[src/rtl/riscv_mem_pkg.sv]
// rtl/riscv_mem_pkg.sv - FSM state, grant encoding and byte-enable constants shared by the memory arbiter
package riscv_mem_pkg;

  typedef enum logic [1:0] {
    IDLE   = 2'd0,
    GNT_IF = 2'd1,
    GNT_DM = 2'd2,
    RESP   = 2'd3
  } arb_state_t;

  typedef enum logic {
    GRANT_IF = 1'b0,
    GRANT_DM = 1'b1
  } grant_t;

  // Wide enough for any supported DW; users slice the low DW/8 bits.
  localparam int BE_MAX = 128;
  localparam logic [BE_MAX-1:0] BE_WORD = '1;

endpackage

[src/rtl/riscv_arb_pick.sv]
// rtl/riscv_arb_pick.sv - winner select between fetch and data requests
// RISCV_MEM_ARB_RR_EN: round-robin on ties (last_grant flop); otherwise fixed DM priority.
module riscv_arb_pick
  import riscv_mem_pkg::*;
(
  input  logic clk,
  input  logic rst,
  input  logic if_req,
  input  logic dm_req,
  input  logic take,
  output logic valid,
  output logic grant
);

  assign valid = if_req | dm_req;

`ifdef RISCV_MEM_ARB_RR_EN
  grant_t last_grant;

  // Reset to DM so the first tie after reset goes to IF.
  always_ff @(posedge clk) begin
    if (rst) begin
      last_grant <= GRANT_DM;
    end else if (take && valid) begin
      last_grant <= grant_t'(grant);
    end
  end

  always_comb begin
    grant = GRANT_IF;
    if (if_req && dm_req) begin
      grant = (last_grant == GRANT_DM) ? GRANT_IF : GRANT_DM;
    end else if (dm_req) begin
      grant = GRANT_DM;
    end
  end
`else
  logic unused_rr;
  assign unused_rr = clk ^ rst ^ take;

  always_comb begin
    grant = GRANT_IF;
    if (dm_req) begin
      grant = GRANT_DM;
    end
  end
`endif

endmodule

[src/rtl/riscv_mem_arbiter.sv]
// rtl/riscv_mem_arbiter.sv - shares one single-port variable-latency memory between IF and DM ports
// Define RISCV_MEM_ARB_RR_EN for round-robin tie-breaking instead of fixed DM priority.
module riscv_mem_arbiter
  import riscv_mem_pkg::*;
#(
  parameter int AW = 32,
  parameter int DW = 32
) (
  input  logic            clk,
  input  logic            rst,
  input  logic            if_req,
  input  logic [AW-1:0]   if_addr,
  output logic [DW-1:0]   if_rdata,
  output logic            if_ack,
  input  logic            dm_req,
  input  logic            dm_we,
  input  logic [DW/8-1:0] dm_be,
  input  logic [AW-1:0]   dm_addr,
  input  logic [DW-1:0]   dm_wdata,
  output logic [DW-1:0]   dm_rdata,
  output logic            dm_ack,
  output logic            mem_req,
  output logic            mem_we,
  output logic [DW/8-1:0] mem_be,
  output logic [AW-1:0]   mem_addr,
  output logic [DW-1:0]   mem_wdata,
  input  logic [DW-1:0]   mem_rdata,
  input  logic            mem_ready,
  output logic            busy
);

  arb_state_t state_q, state_d;
  logic       resp_dm_q;
  logic       pick_valid;
  logic       pick_grant;
  logic       take;

  assign take = (state_q == IDLE) && pick_valid;

  riscv_arb_pick u_pick (
    .clk    (clk),
    .rst    (rst),
    .if_req (if_req),
    .dm_req (dm_req),
    .take   (take),
    .valid  (pick_valid),
    .grant  (pick_grant)
  );

  always_comb begin
    state_d = state_q;
    mem_req = 1'b0;
    busy    = 1'b0;
    if_ack  = 1'b0;
    dm_ack  = 1'b0;
    case (state_q)
      IDLE: begin
        if (pick_valid) begin
          state_d = (pick_grant == GRANT_DM) ? GNT_DM : GNT_IF;
        end
      end
      GNT_IF, GNT_DM: begin
        mem_req = 1'b1;
        busy    = 1'b1;
        if (mem_ready) begin
          state_d = RESP;
        end
      end
      RESP: begin
        busy    = 1'b1;
        if_ack  = ~resp_dm_q;
        dm_ack  = resp_dm_q;
        state_d = IDLE;
      end
      default: state_d = IDLE;
    endcase
  end

  // Memory-side fields are captured once at grant and held for the whole access.
  always_ff @(posedge clk) begin
    if (rst) begin
      state_q   <= IDLE;
      resp_dm_q <= 1'b0;
      mem_we    <= 1'b0;
      mem_be    <= '0;
      mem_addr  <= '0;
      mem_wdata <= '0;
      if_rdata  <= '0;
      dm_rdata  <= '0;
    end else begin
      state_q <= state_d;
      if (take) begin
        resp_dm_q <= (pick_grant == GRANT_DM);
        if (pick_grant == GRANT_DM) begin
          mem_we    <= dm_we;
          mem_be    <= dm_be;
          mem_addr  <= dm_addr;
          mem_wdata <= dm_wdata;
        end else begin
          mem_we    <= 1'b0;
          mem_be    <= BE_WORD[DW/8-1:0];
          mem_addr  <= if_addr;
          mem_wdata <= '0;
        end
      end
      if (mem_ready && (state_q == GNT_IF)) begin
        if_rdata <= mem_rdata;
      end
      if (mem_ready && (state_q == GNT_DM)) begin
        dm_rdata <= mem_rdata;
      end
    end
  end

endmodule

[config.mk]
export PLATFORM = ihp-sg13g2
export DESIGN_NAME = riscv_mem_arbiter
export DESIGN_NICKNAME = d
export VERILOG_FILES = /design/src/rtl/riscv_mem_pkg.sv /design/src/rtl/riscv_arb_pick.sv /design/src/rtl/riscv_mem_arbiter.sv
export SDC_FILE = /design/constraint.sdc
export NUM_CORES = 1
export LEC_CHECK = 0
export ABC_AREA = 1
export BUFFER_PORTS_ARGS = -buffer_cell sg13g2_buf_4
export CAP_MARGIN = 20
export CORE_MARGIN = 20
export CORE_UTILIZATION = 50
export CTS_CLUSTER_SIZE = 8
export DETAILED_ROUTE_END_ITERATION = 8
export GPL_TIMING_DRIVEN = 0
export HOLD_SLACK_MARGIN = 0.05
export PLACE_DENSITY = 0.85
export SLEW_MARGIN = 10
export SYNTH_ARGS = -nofsm -noshare
export SYNTH_HDL_FRONTEND = slang
export SYNTH_SLANG_ARGS = --single-unit
[constraint.sdc]
create_clock -name clk -period 1.4 [get_ports clk]
set_clock_uncertainty 0.15 [all_clocks]
set_input_delay 0.07 -clock clk [delete_from_list [all_inputs] [get_ports clk]]
set_output_delay 0.07 -clock clk [all_outputs]
set_load 0.01 [all_outputs]
[ihp-sg13g2_excerpts/config.mk]
# Some lines of ihp-sg13g2/config.mk
# A value set with ?= is a default, which the design's own settings replace.
export DONT_USE_CELLS += \
sg13g2_lgcp_1 \
sg13g2_sighold \
sg13g2_slgcp_1 \
sg13g2_dfrbp_2
export IO_PLACER_V ?= Metal2
export IO_PLACER_H ?= Metal3
export CORE_MARGIN ?= 17.5
export PLACE_DENSITY ?= 0.65
export MIN_ROUTING_LAYER    ?= Metal2
export MAX_ROUTING_LAYER    ?= Metal5
[ihp-sg13g2_excerpts/tech.lef]
# Some lines of ihp-sg13g2/lef/sg13g2_tech.lef
LAYER Metal1
  TYPE ROUTING ;
  DIRECTION HORIZONTAL ;
  PITCH 0.42 ;
  WIDTH 0.16 ;
END Metal1
LAYER Metal2
  TYPE ROUTING ;
  DIRECTION VERTICAL ;
  PITCH 0.48 ;
  WIDTH 0.20 ;
END Metal2
LAYER Metal3
  TYPE ROUTING ;
  DIRECTION HORIZONTAL ;
  PITCH 0.42 ;
  WIDTH 0.20 ;
END Metal3
LAYER Metal4
  TYPE ROUTING ;
  DIRECTION VERTICAL ;
  PITCH 0.48 ;
  WIDTH 0.20 ;
END Metal4
LAYER Metal5
  TYPE ROUTING ;
  DIRECTION HORIZONTAL ;
  PITCH 0.42 ;
  WIDTH 0.20 ;
END Metal5
# Some lines of ihp-sg13g2/lef/sg13g2_stdcell.lef
SITE CoreSite
  CLASS CORE ;
  SIZE 0.48 BY 3.78 ;
END CoreSite
[ihp-sg13g2_excerpts/setRC.tcl]
# Some lines of ihp-sg13g2/setRC.tcl
# Resistance in kohm and capacitance in pF, per um of wire. Final timing uses extracted values instead.
set_layer_rc -layer Metal2 -resistance 2.53519E-03 -capacitance 1.69121E-04
set_layer_rc -layer Metal3 -resistance 1.54329E-03 -capacitance 1.82832E-04
set_layer_rc -layer Metal4 -resistance 6.31424E-04 -capacitance 1.66454E-04
set_layer_rc -layer Metal5 -resistance 6.84051E-04 -capacitance 8.57431E-05
set_wire_rc -signal -resistance 2.07259E-03 -capacitance 1.73072E-04
set_wire_rc -clock -resistance 2.48603E-03 -capacitance 1.44812E-04
[ihp-sg13g2_excerpts/cells.lib]
/* Parts of the Liberty data used for synthesis and timing (excerpt, values as in the source). It
   holds, for a selection of cell families, the type with the most total area after synthesis of the
   first run. Some cells of the worst setup path after synthesis of the first run are included.
   Delay tables are given for some arcs of that path. Further tables are examples, with their first
   few index points only. Everything else is left out. */
/* ihp-sg13g2/lib/sg13g2_stdcell_typ_1p20V_25C.lib */
library (sg13g2_stdcell_typ_1p20V_25C) {
  delay_model : table_lookup;
  capacitive_load_unit (1,pf);
  leakage_power_unit : "1pW";
  time_unit : "1ns";
  voltage_unit : "1V";
  nom_temperature : 25;
  nom_voltage : 1.2;
  operating_conditions (sg13g2_stdcell_typ_1p20V_25C) {
    process : 1;
    temperature : 25;
    voltage : 1.2;
  }
  power_lut_template (POWER_7x7ds1) {
    variable_1 : input_transition_time;
    variable_2 : total_output_net_capacitance;
  }
  lu_table_template (TIMING_DELAY_7x7ds1) {
    variable_1 : input_net_transition;
    variable_2 : total_output_net_capacitance;
  }
  power_lut_template (passive_POWER_7x1ds1) {
    variable_1 : input_transition_time;
  }
  cell (sg13g2_a21oi_1) {
    area : 9.072;
    cell_leakage_power : 114.477;
    pin (Y) {
      direction : "output";
      function : "!((A1*A2)+B1)";
    }
    pin (A1) {
      direction : "input";
      capacitance : 0.00301392;
    }
    pin (A2) {
      direction : "input";
      capacitance : 0.00304949;
    }
    pin (B1) {
      direction : "input";
      capacitance : 0.00287829;
    }
  }
  cell (sg13g2_buf_8) {
    area : 23.5872;
    pin (X) {
      direction : "output";
      function : "A";
      timing () {
        related_pin : "A";
        timing_sense : positive_unate;
        timing_type : combinational;
        cell_fall (TIMING_DELAY_7x7ds1) {
          index_1 ("0.0186, 0.0966, 0.174, 0.3294, 0.6408, 1.263, 2.5074");
          index_2 ("0.001, 0.1872, 0.312, 0.5184, 0.864, 1.44, 2.4");
          values ( \
            "0.0630408, 0.128584, 0.164302, 0.222447, 0.319423, 0.480942, 0.749679", \
            "0.100198, 0.166951, 0.202729, 0.260967, 0.357986, 0.519298, 0.787991", \
            "0.124937, 0.193854, 0.229647, 0.287936, 0.384826, 0.546217, 0.814808", \
            "0.160674, 0.234479, 0.270332, 0.328381, 0.425315, 0.58644, 0.855168", \
            "0.209615, 0.292884, 0.329405, 0.386781, 0.483137, 0.643491, 0.912004", \
            "0.270826, 0.368124, 0.405768, 0.465241, 0.5607, 0.720198, 0.98756", \
            "0.347584, 0.465706, 0.509064, 0.569767, 0.666411, 0.82741, 1.09411" \
          );
        }
      }
    }
    pin (A) {
      direction : "input";
      capacitance : 0.00856578;
    }
  }
  cell (sg13g2_dfrbpq_1) {
    area : 48.9888;
    cell_leakage_power : 510.516;
    pin (Q) {
      direction : "output";
      function : "IQ";
      timing () {
        related_pin : "CLK";
        timing_sense : non_unate;
        timing_type : rising_edge;
        cell_fall (TIMING_DELAY_7x7ds1) {
          index_1 ("0.0186, 0.0966, 0.174, 0.3294, 0.6408, 1.263, 2.5074");
          index_2 ("0.001, 0.0234, 0.039, 0.0648, 0.108, 0.18, 0.3");
          values ( \
            "0.154285, 0.209118, 0.243731, 0.300859, 0.396453, 0.555453, 0.820278", \
            "0.191894, 0.246853, 0.281603, 0.338701, 0.434144, 0.593605, 0.857955", \
            "0.217177, 0.272107, 0.306819, 0.363899, 0.459339, 0.618299, 0.883161", \
            "0.253708, 0.308658, 0.343414, 0.400468, 0.495945, 0.654813, 0.919667", \
            "0.304544, 0.359502, 0.394272, 0.451322, 0.546755, 0.705678, 0.97054", \
            "0.373717, 0.428682, 0.463415, 0.520528, 0.615938, 0.774976, 1.03977", \
            "0.460282, 0.51517, 0.549932, 0.607023, 0.702482, 0.861511, 1.12629" \
          );
        }
      }
    }
    pin (CLK) {
      direction : "input";
      capacitance : 0.00276968;
      internal_power () {
        rise_power (passive_POWER_7x1ds1) {
          index_1 ("0.0186, 0.0966");
          values ( \
            "0.0110468, 0.0106605" \
          );
        }
      }
    }
    pin (D) {
      direction : "input";
      capacitance : 0.00141962;
    }
    pin (RESET_B) {
      direction : "input";
      capacitance : 0.00508666;
    }
    ff (IQ,IQN) {
      clear : "RESET_B'";
      clocked_on : "CLK";
      next_state : "D";
    }
  }
  cell (sg13g2_inv_1) {
    area : 5.4432;
    cell_leakage_power : 63.0032;
    pin (Y) {
      direction : "output";
      function : "!(A)";
    }
    pin (A) {
      direction : "input";
      capacitance : 0.00286745;
    }
  }
  cell (sg13g2_o21ai_1) {
    area : 9.072;
    cell_leakage_power : 126.64;
    pin (Y) {
      direction : "output";
      function : "!((A1+A2)*B1)";
      internal_power () {
        related_pin : "B1";
        rise_power (POWER_7x7ds1) {
          index_1 ("0.0186, 0.0966");
          index_2 ("0.001, 0.0234");
          values ( \
            "0.00172614, 0.00224959", \
            "0.00156982, 0.00200902" \
          );
        }
      }
    }
    pin (A1) {
      direction : "input";
      capacitance : 0.00337155;
    }
    pin (A2) {
      direction : "input";
      capacitance : 0.0033406;
    }
    pin (B1) {
      direction : "input";
      capacitance : 0.00320963;
    }
  }
}
Use of the excerpt's cells after synthesis of the first run
cells by type
  cell type         number  total area (sq um)
  dfrbpq_1          136     6662.5
  o21ai_1           133     1206.6
  a21oi_1           103     934.4
  inv_1             138     751.2
  buf_8             6       141.5
  other types (14)  164     1533.7
  total             680     11229.9

Slew, load and delay along the worst setup path after synthesis of the first run
OpenSTA, ideal clock, no wires.

launch
  path type = register to register
  launch clock arrival = 0.0000 ns

arcs
  cell type  timing arc  transitions  input slew (ns)  fanout  load (pF)  arc delay (ns)  arrival at the output (ns)
  dfrbpq_1   CLK->Q      rise->fall   0.0000           1       0.0084     0.1635          0.1635
  buf_8      A->X        fall->fall   0.0358           6       0.0195     0.0778          0.2412
  nor2_2     B->Y        fall->rise   0.0235           4       0.0122     0.0670          0.3082
  inv_1      A->Y        rise->fall   0.0703           3       0.0183     0.0867          0.3949
  nor2_2     B->Y        fall->rise   0.0697           1       0.0087     0.0710          0.4659
  buf_8      A->X        rise->rise   0.0621           7       0.0670     0.1030          0.5689
  buf_16     A->X        rise->rise   0.0478           10      0.0308     0.0760          0.6449
  a22oi_1    A1->Y       rise->fall   0.0230           1       0.0028     0.0542          0.6991
  nor2_1     B->Y        fall->rise   0.0475           1       0.0014     0.0464          0.7455

end of the path
  arrival = 0.7455 ns
  data required time = 1.1278 ns
  slack = 0.3823 ns

==> flow_metrics.py, run 1 <==
metrics = {
    "outcome": {
        "outcome": "finished, violations left",
        "violations": "max-fanout violations, negative setup slack",
    },
    "place": {
        "io_buffers": 273,
        "hpwl_um": 26000,
        "dp.cells": 1138,
        "pre_cts_slack_ns": -0.179,
        "place.gp.congestion": 0.592,
    },
    "sta": {
        "slew_viol_final": 0,
        "rsz0062_at_grt": "yes",
        "drv_fanout": 1,
        "finalHoldViolCount": 0,
        "min_period_over_period": 1.08,
        "worstMarginPinSlew_ns": 0.295,
        "min_period_ns": 1.51,
        "relSlewSlack": 0.882,
        "fmax_ghz": 0.661,
        "worst_slack_ns": -0.112,
        "setup_viol": 61,
    },
    "critical_path": {
        "critPathCaptureType": "flip-flop",
        "timing.rr.end": "mem_addr[12]$_SDFFE_PP0P_",
        "rr_worst_depth": 9,
        "cp-start-kind": "flip-flop",
        "crit_type": "flip-flop to flip-flop",
        "rr_startpoint": "state_q[0]$_SDFFE_PP0P_",
        "worst-r2r-setup-slack_ns": -0.11,
        "arrival_ns": 1.60,
        "cp_max_fo": 8,
        "required_ns": 1.49,
    },
    "detailed_routing": {
        "drtIter0Drc": 1542,
        "drc": 0,
        "routed-via-count": 9318,
        "route.metal4.wl_um": 12200,
        "ant_nets": 0,
        "wl_per_cell_um": 43.6,
        "viasPerCell": 6.93,
        "firstDrtPassIters": 7,
        "wl_metal2_um": 26800,
        "routed_wl_um": 58700,
        "dr.max_layer_used": "Metal5",
        "wl_metal3_um": 19400,
    },
    "grt": {
        "gr-total-overflow": 0,
        "grt_max_degree": 17,
        "grtUsageTotal": 0.183,
        "grt_pass1_wl_um": 71400,
        "first_global_vias": 8243,
        "antenna_found_initial": 0,
    },
    "die": {
        "core_area_um2": 21400,
        "dieWidth_um": 190,
        "tapCellCount": 0,
        "die_y_um": 190,
        "die_area_um2": 36100,
        "pin_count": 275,
        "rows": 38,
        "start_util": 0.524,
    },
    "clocking": {
        "path_clk_slew_ns": 0.03,
        "cts_max_level": 5,
        "numCtsBuffers": 49,
        "clk_path_buf_depth": 3,
        "clkSinkCount": 136,
        "cts_tree": "built",
        "cts_root_buf": "buf_8",
        "clk_latency_ns": 0.38,
    },
    "pwr": {
        "peakVddDrop_uv": 13300,
        "power_mw": 15.1,
        "power.density_nw_per_um2": 731,
        "cellLeakagePower_nw": 354,
    },
    "logic_synthesis": {
        "synth_commonest_cells": "138 x inv_1, 136 x dfrbpq_1, 133 x o21ai_1, 103 x a21oi_1, 38 x nand2_1",
        "yosysSeqAreaShare": 0.593,
        "synth_cell_type_count": 19,
        "synth.cell_area_um2": 11200,
        "yosysTopAreaCellShare": 0.593,
        "synth_most_common_cell": "inv_1",
        "synth.area.top_cells": "dfrbpq_1 59%, o21ai_1 11%, a21oi_1 8.3%",
        "yosysTopAreaCell": "dfrbpq_1",
        "ys.flop_type": "dfrbpq_1",
        "yosys_warnings": 1,
        "synth_cells": 680,
        "yosys_register_bits": 136,
        "avgSynthCellArea_um2": 16.5,
    },
    "cells_and_area": {
        "layout.nets": 1476,
        "antennaDiodeCount": 0,
        "instances_no_fill": 1344,
        "n_fill_cell": 277,
        "drive_gt1_frac": 0.299,
        "area_delta_synth_final_pct": 84.3,
    },
    "hold_path": {
        "worstHoldStart": "rst",
        "hp-class": "input pin to flip-flop",
        "whs_path_depth": 3,
        "whs_endpoint": "resp_dm_q$_SDFFE_PP0P_",
    },
    "run": {
        "drv_cap": 0,
    },
}
[final cells by class]
| cell class | count | area [um2] | share of cell area |
|---|---|---|---|
| timing repair buffer | 472 | 6900 | 0.333 |
| sequential | 136 | 6670 | 0.322 |
| multi-input combinational | 351 | 3150 | 0.152 |
| clock buffer | 49 | 1500 | 0.0727 |
| tie | 136 | 987 | 0.0477 |
| inverter | 139 | 760 | 0.0367 |
| buffer | 53 | 697 | 0.0337 |
| clock inverter | 8 | 43.5 | 0.00210 |
[cells in the final DEF (no fill, tap or decap), types with 3 or more instances in the layout]
| cell type | n |
|---|---|
| buf_16 | 21 |
| a21oi_2 | 3 |
| nor2_1 | 35 |
| buf_4 | 289 |
| a22oi_1 | 33 |
| buf_8 | 41 |
| tiehi | 136 |
| dfrbpq_1 | 134 |
| inv_1 | 145 |
| buf_1 | 41 |
| buf_2 | 39 |
| nand2_1 | 38 |
| dlygate4sd3_1 | 142 |
| nor2_2 | 4 |
| a21oi_1 | 100 |
| o21ai_1 | 133 |
[routing by layer]
| metal | track usage | vias up |
|---|---|---|
| Metal1 | - | 3507 |
| Metal4 | 0.0527 | 34 |
| Metal3 | 0.212 | 1223 |
| Metal2 | 0.508 | 4554 |
| Metal5 | 0 | - |
[where the power goes]
group	switching, mW	internal [mW]
logic	1.85	1.73
clock network	1.68	3.41
registers	0.340	6.12
total	3.88	11.3
[worst max path at each step]
| stage | to | slack, ns | start | cells after the start |
|---|---|---|---|---|
| floorplan | mem_wdata[10]$_SDFFE_PP0P_ | 0.38 | state_q[0]$_SDFFE_PP0P_ | 8 |
| global placement | dm_rdata[7]$_SDFFE_PP0P_ | 0.29 | state_q[1]$_SDFFE_PP0P_ | 5 |
| detailed placement | mem_wdata[10]$_SDFFE_PP0P_ | -0.18 | state_q[0]$_SDFFE_PP0P_ | 10 |
| CTS | resp_dm_q$_SDFFE_PP0P_ | 0.002 | state_q[0]$_SDFFE_PP0P_ | 10 |
| global route | mem_wdata[30]$_SDFFE_PP0P_ | -0.15 | state_q[0]$_SDFFE_PP0P_ | 10 |
| finish | mem_addr[12]$_SDFFE_PP0P_ | -0.11 | state_q[0]$_SDFFE_PP0P_ | 9 |
[timing repair]
action,in CTS,in global routing
gates cloned,0,0
hold endpoints to repair,136,0
hold buffers,143,0
resized for setup,11,48
pin swaps,0,6
endpoints found under the setup margin,88,126
setup buffers,0,6
[critical path, cell delays in order (launching register included)]
cell and delay [ns]:
dfrbpq_2 0.19, buf_8 0.09, nor2_2 0.11, o21ai_1 0.11, buf_2 0.13, buf_1 0.08
buf_2 0.09, buf_2 0.14, o21ai_1 0.19, a21oi_2 0.09
[state kept, by name (all words and copies together) (netlist names)]
signal,flops
mem_we,1
resp_dm_q,1
mem_addr,32
dm_rdata,32
mem_wdata,32
state_q,2
mem_be,4
if_rdata,32
[metrics by stage]
stage	hold WS (ns)	area (um2)	setup TNS [ns]	util
6_report	0.0894	20700	-1.80	0.965
5_1_grt	0.0822	20700	-3.87	0.965
4_1_cts	0.0603	20400	0	0.953
3_5_place_dp	0.0675	16500	-7.60	0.771
3_3_place_gp	0.0893	16200	0	0.754
2_1_floorplan	0.0190	12200	0	-
[cells by family after synthesis]
| logic type | synth area share |
|---|---|
| simple gates | 0.0548 |
| buf+inv | 0.129 |
| flops | 0.593 |
| compound gates | 0.223 |
| other cells | 0.000646 |
Note: power is estimated with default switching activity, not from simulation.
==> run 2: changes to the inputs <==
- CORE_UTILIZATION: 50 -> 35
- PLACE_DENSITY: 0.85 -> 0.63
==> flow_metrics.py, run 2 (synthesized netlist as in run 1, its figures left out) <==
metrics = {
    "critical_path": {
        "cp_max_fo": 8,
        "worst-r2r-setup-slack_ns": 0.07,
        "timing.rr.end": "mem_wdata[24]$_SDFFE_PP0P_",
        "required_ns": 1.49,
        "rr_worst_depth": 10,
        "slowest_delay_ns": 0.37,
        "rr_startpoint": "state_q[0]$_SDFFE_PP0P_",
        "arrival_ns": 1.43,
        "crit_path_top_delay_cell": "dlygate4sd3_1",
        "path_cells": "dlygate4sd3_1, buf_4, buf_2, buf_2, buf_1, buf_1, o21ai_1, o21ai_1, a21oi_1",
        "critPathCaptureType": "flip-flop",
        "crit_type": "input pin to flip-flop",
        "cp-start-kind": "input pin",
    },
    "die": {
        "tapCellCount": 0,
        "dieWidth_um": 219,
        "pin_count": 275,
        "rows": 46,
        "start_util": 0.362,
        "die_area_um2": 48000,
        "die_y_um": 219,
        "core_area_um2": 31000,
    },
    "place": {
        "io_buffers": 273,
        "place.gp.congestion": 0.562,
        "dp.cells": 1138,
        "hpwl_um": 26300,
    },
    "cells_and_area": {
        "area_delta_synth_final_pct": 82.0,
        "drive_gt1_frac": 0.290,
        "final_common_cell": "buf_4",
        "layout.nets": 1468,
        "n_fill_cell": 1480,
        "antennaDiodeCount": 0,
        "final_cell_mix": "283 x buf_4, 146 x inv_1, 140 x dlygate4sd3_1",
        "instances_no_fill": 1336,
    },
    "pwr": {
        "power.density_nw_per_um2": 689,
        "power_mw": 14.1,
        "cellLeakagePower_nw": 875,
        "peakVddDrop_uv": 11200,
    },
    "sta": {
        "relSlewSlack": 0.917,
        "min_period_ns": 1.33,
        "setup_viol": 0,
        "hold_slack_ns": 0.0594,
        "rsz0062_at_grt": "no",
        "finalSetupTns_ns": 0,
        "slew_viol_final": 0,
        "drv_fanout": 1,
        "finalHoldViolCount": 0,
        "fmax_ghz": 0.750,
        "min_period_over_period": 0.952,
        "worstMarginPinSlew_ns": 0.207,
    },
    "run": {
        "drv_cap": 0,
    },
    "detailed_routing": {
        "wl_per_cell_um": 26.4,
        "routed-via-count": 6588,
        "viasPerCell": 4.93,
        "drc": 0,
        "firstDrtPassIters": 5,
        "route.metal4.wl_um": 1320,
        "wl_metal3_um": 14300,
        "drtIter0Drc": 371,
        "routed_wl_um": 35200,
        "wl_metal2_um": 19600,
        "ant_nets": 0,
    },
    "clocking": {
        "cts_tree": "built",
        "clk_latency_ns": 0.36,
        "path_clk_slew_ns": 0.03,
        "clk_path_buf_depth": 3,
        "clkSinkCount": 136,
        "numCtsBuffers": 49,
        "cts_root_buf": "buf_8",
        "cts_max_level": 5,
    },
    "grt": {
        "antenna_found_initial": 0,
        "grt_pass1_wl_um": 51700,
        "grtUsageTotal": 0.0965,
        "gr-total-overflow": 0,
        "grt_max_degree": 17,
        "first_global_vias": 6929,
    },
    "hold_path": {
        "whs_endpoint": "mem_addr[31]$_SDFFE_PP0P_",
        "whs_path_depth": 7,
        "hp-class": "input pin to flip-flop",
        "worstHoldStart": "rst",
    },
    "outcome": {
        "violations": "max-fanout violations",
        "outcome": "finished, violations left",
    },
}
[run 2: power by group]
| group | internal (mW) | switching, mW |
|---|---|---|
| sequential | 6.12 | 0.223 |
| combinational | 1.57 | 1.33 |
| clock | 3.40 | 1.44 |
| total | 11.1 | 3.00 |
[run 2: metal layers]
| metal | up-vias | GRT usage | share of wire |
|---|---|---|---|
| Metal2 | 2959 | 0.252 | 0.56 |
| Metal5 | - | 0 | 0 |
| Metal3 | 141 | 0.141 | 0.41 |
| Metal4 | 0 | 0.00597 | 0.037 |
| Metal1 | 3488 | - | - |
[run 2: cell type report]
class	count	area (um2)	share of cell area
Buffer	53	688	0.0336
Clock buffer	49	1500	0.0736
Clock inverter	8	43.5	0.00213
Inverter	139	758	0.0371
Multi-Input combinational cell	351	3120	0.152
Sequential cell	136	6660	0.326
Tie cell	136	987	0.0483
Timing Repair Buffer	464	6680	0.327
[run 2: metrics by stage]
step            util  setup slack (ns)  area, um2
2_1_floorplan      -             0.382      12200
6_report       0.658            0.0673      20400
4_1_cts        0.657           0.00313      20400
3_3_place_gp   0.521             0.255      16200
3_5_place_dp   0.533            -0.181      16500
5_1_grt        0.658           0.00133      20400
[run 2: worst max-delay path, delay by kind of cell]
kind / cells / cell delay, ns
compound gates: 3 / 0.30
buf+inv: 6 / 1.04
[run 2: what timing repair did]
action / in CTS / in global routing
setup buffers: 0 / 1
resized for setup: 11 / 16
pin swaps: 0 / 1
endpoints found under the setup margin: 102 / 106
hold buffers: 140 / 0
endpoints found under the hold margin: 136 / 0
[run 2: worst max path at each step]
stage,start,endpoint,slack [ns],cells after the start
after global routing,state_q[0]$_SDFFE_PP0P_,mem_wdata[30]$_SDFFE_PP0P_,0.001,10
after detailed placement,state_q[0]$_SDFFE_PP0P_,mem_wdata[11]$_SDFFE_PP0P_,-0.18,10
after global placement,state_q[0]$_SDFFE_PP0P_,dm_rdata[2]$_SDFFE_PP0P_,0.26,5
final,dm_req,mem_addr[20]$_SDFFE_PP0P_,0.07,9
after floorplan,state_q[0]$_SDFFE_PP0P_,mem_wdata[10]$_SDFFE_PP0P_,0.38,8
after CTS,state_q[0]$_SDFFE_PP0P_,mem_wdata[11]$_SDFFE_PP0P_,0.003,10
==> run 3: changes to the inputs <==
- clock period: 1.4 -> 1.25 ns (I/O delays scaled with it)
==> flow_metrics.py, run 3 (synthesized netlist as in run 1, its figures left out) <==
metrics = {
    "detailed_routing": {
        "viasPerCell": 4.95,
        "wl_per_cell_um": 26.5,
        "routed-via-count": 6672,
        "drtIter0Drc": 323,
        "routed_wl_um": 35700,
        "firstDrtPassIters": 5,
        "drc": 0,
        "ant_nets": 0,
    },
    "die": {
        "die_y_um": 219,
        "start_util": 0.362,
        "die_area_um2": 48000,
        "rows": 46,
        "dieWidth_um": 219,
        "tapCellCount": 0,
        "pin_count": 275,
        "core_area_um2": 31000,
    },
    "clocking": {
        "clk_latency_ns": 0.36,
        "clkSinkCount": 136,
        "cts_max_level": 5,
        "cts_root_buf": "buf_8",
        "path_clk_slew_ns": 0.03,
        "numCtsBuffers": 49,
        "clk_path_buf_depth": 3,
        "cts_tree": "built",
    },
    "sta": {
        "fmax_ghz": 0.770,
        "finalSetupTns_ns": -0.0490,
        "worst_slack_ns": -0.0490,
        "min_period_ns": 1.30,
        "min_period_over_period": 1.04,
        "relSlewSlack": 0.917,
        "worstMarginPinSlew_ns": 0.209,
        "slew_viol_final": 0,
        "rsz0062_at_grt": "yes",
        "drv_fanout": 1,
        "finalHoldViolCount": 0,
        "hold_slack_ns": 0.0625,
        "setup_viol": 1,
    },
    "place": {
        "io_buffers": 273,
        "hpwl_um": 26300,
        "dp.cells": 1138,
        "pre_cts_slack_ns": -0.331,
        "place.gp.congestion": 0.562,
    },
    "pwr": {
        "power_mw": 16.2,
        "p_int_mw": 12.8,
        "p_comb_frac": 0.228,
        "p_seq_frac": 0.438,
        "pwr-share-clk": 0.334,
        "cellLeakagePower_nw": 857,
        "power.density_nw_per_um2": 774,
        "p_switching_mw": 3.45,
        "peakVddDrop_uv": 16400,
        "swShare": 0.212,
    },
    "cells_and_area": {
        "drive_gt1_frac": 0.299,
        "antennaDiodeCount": 0,
        "final_cell_mix": "288 x buf_4, 145 x inv_1, 143 x dlygate4sd3_1",
        "layout.nets": 1479,
        "final_common_cell": "buf_4",
        "area_delta_synth_final_pct": 86.6,
        "n_fill_cell": 1449,
        "instances_no_fill": 1347,
    },
    "outcome": {
        "violations": "max-fanout violations, negative setup slack",
        "outcome": "finished, violations left",
    },
    "critical_path": {
        "cp_max_fo": 8,
        "arrival_ns": 1.39,
        "cp-start-kind": "flip-flop",
        "crit_type": "flip-flop to flip-flop",
        "required_ns": 1.34,
        "critPathCaptureType": "flip-flop",
    },
    "run": {
        "drv_cap": 0,
    },
    "grt": {
        "gr-total-overflow": 0,
        "grt_pass1_wl_um": 51600,
        "grt_max_degree": 17,
        "antenna_found_initial": 0,
        "grtUsageTotal": 0.0965,
        "first_global_vias": 6986,
    },
    "hold_path": {
        "hp-class": "input pin to flip-flop",
    },
}
-- run 3: repair_timing --
item                       CTS  global route
cloned                       0             0
pin swaps                    1            13
hold endpoints to repair   136             0
gates resized for setup     39            45
hold buffers               143             0
setup endpoints to repair  131           104
setup buffers                6             5
-- run 3: power by group through the flow --
stage	logic (mW)	clock network, mW	registers, mW
4_1_cts	3.34	5.49	7.10
2_1_floorplan	1.16	0	7.22
3_5_place_dp	2.91	0	7.14
5_1_grt	4.00	5.71	7.16
6_report	3.71	5.42	7.10
3_3_place_gp	2.78	0	7.12
-- run 3: cell type report --
| type | instances | area [um2] | share of cell area |
|---|---|---|---|
| Sequential cell | 136 | 6660 | 0.318 |
| Timing Repair Buffer | 476 | 7090 | 0.338 |
| Tie cell | 136 | 987 | 0.0471 |
| Inverter | 139 | 760 | 0.0363 |
| Multi-Input combinational cell | 351 | 3170 | 0.151 |
| Clock buffer | 49 | 1500 | 0.0718 |
| Buffer | 52 | 740 | 0.0353 |
| Clock inverter | 8 | 43.5 | 0.00208 |
-- run 3: metal layers --
metal   GRT usage  routed length, um
Metal5          0                  0
Metal4    0.00634               1720
Metal3      0.141              14300
Metal2      0.252              19600
-- run 3: per-stage QoR --
stage           util  area, um2
6_report       0.675      21000
5_1_grt        0.675      21000
4_1_cts        0.663      20600
3_5_place_dp   0.533      16500
3_3_place_gp   0.521      16200
2_1_floorplan      -      12200
-- run 3: critical path, cell delays in order, from the launching register on --
cell and delay, ns:
dfrbpq_1 0.18, buf_8 0.08, nor2_2 0.09, o21ai_1 0.06, buf_2 0.10, buf_8 0.08
buf_16 0.08, buf_16 0.07, buf_16 0.07, a22oi_1 0.12, nor2_1 0.09
-- run 3: final timing paths --
check / depth (start not counted) / from / slack [ns] / end
worst max-delay path: 10 / state_q[0]$_SDFFE_PP0P_ / -0.05 / mem_wdata[24]$_SDFFE_PP0P_
worst min-delay path: 7 / rst / 0.06 / mem_addr[31]$_SDFFE_PP0P_
worst max register to register: 10 / state_q[0]$_SDFFE_PP0P_ / -0.05 / mem_wdata[24]$_SDFFE_PP0P_
worst min register to register: 2 / if_rdata[11]$_SDFFE_PP0P_ / 0.14 / if_rdata[11]$_SDFFE_PP0P_
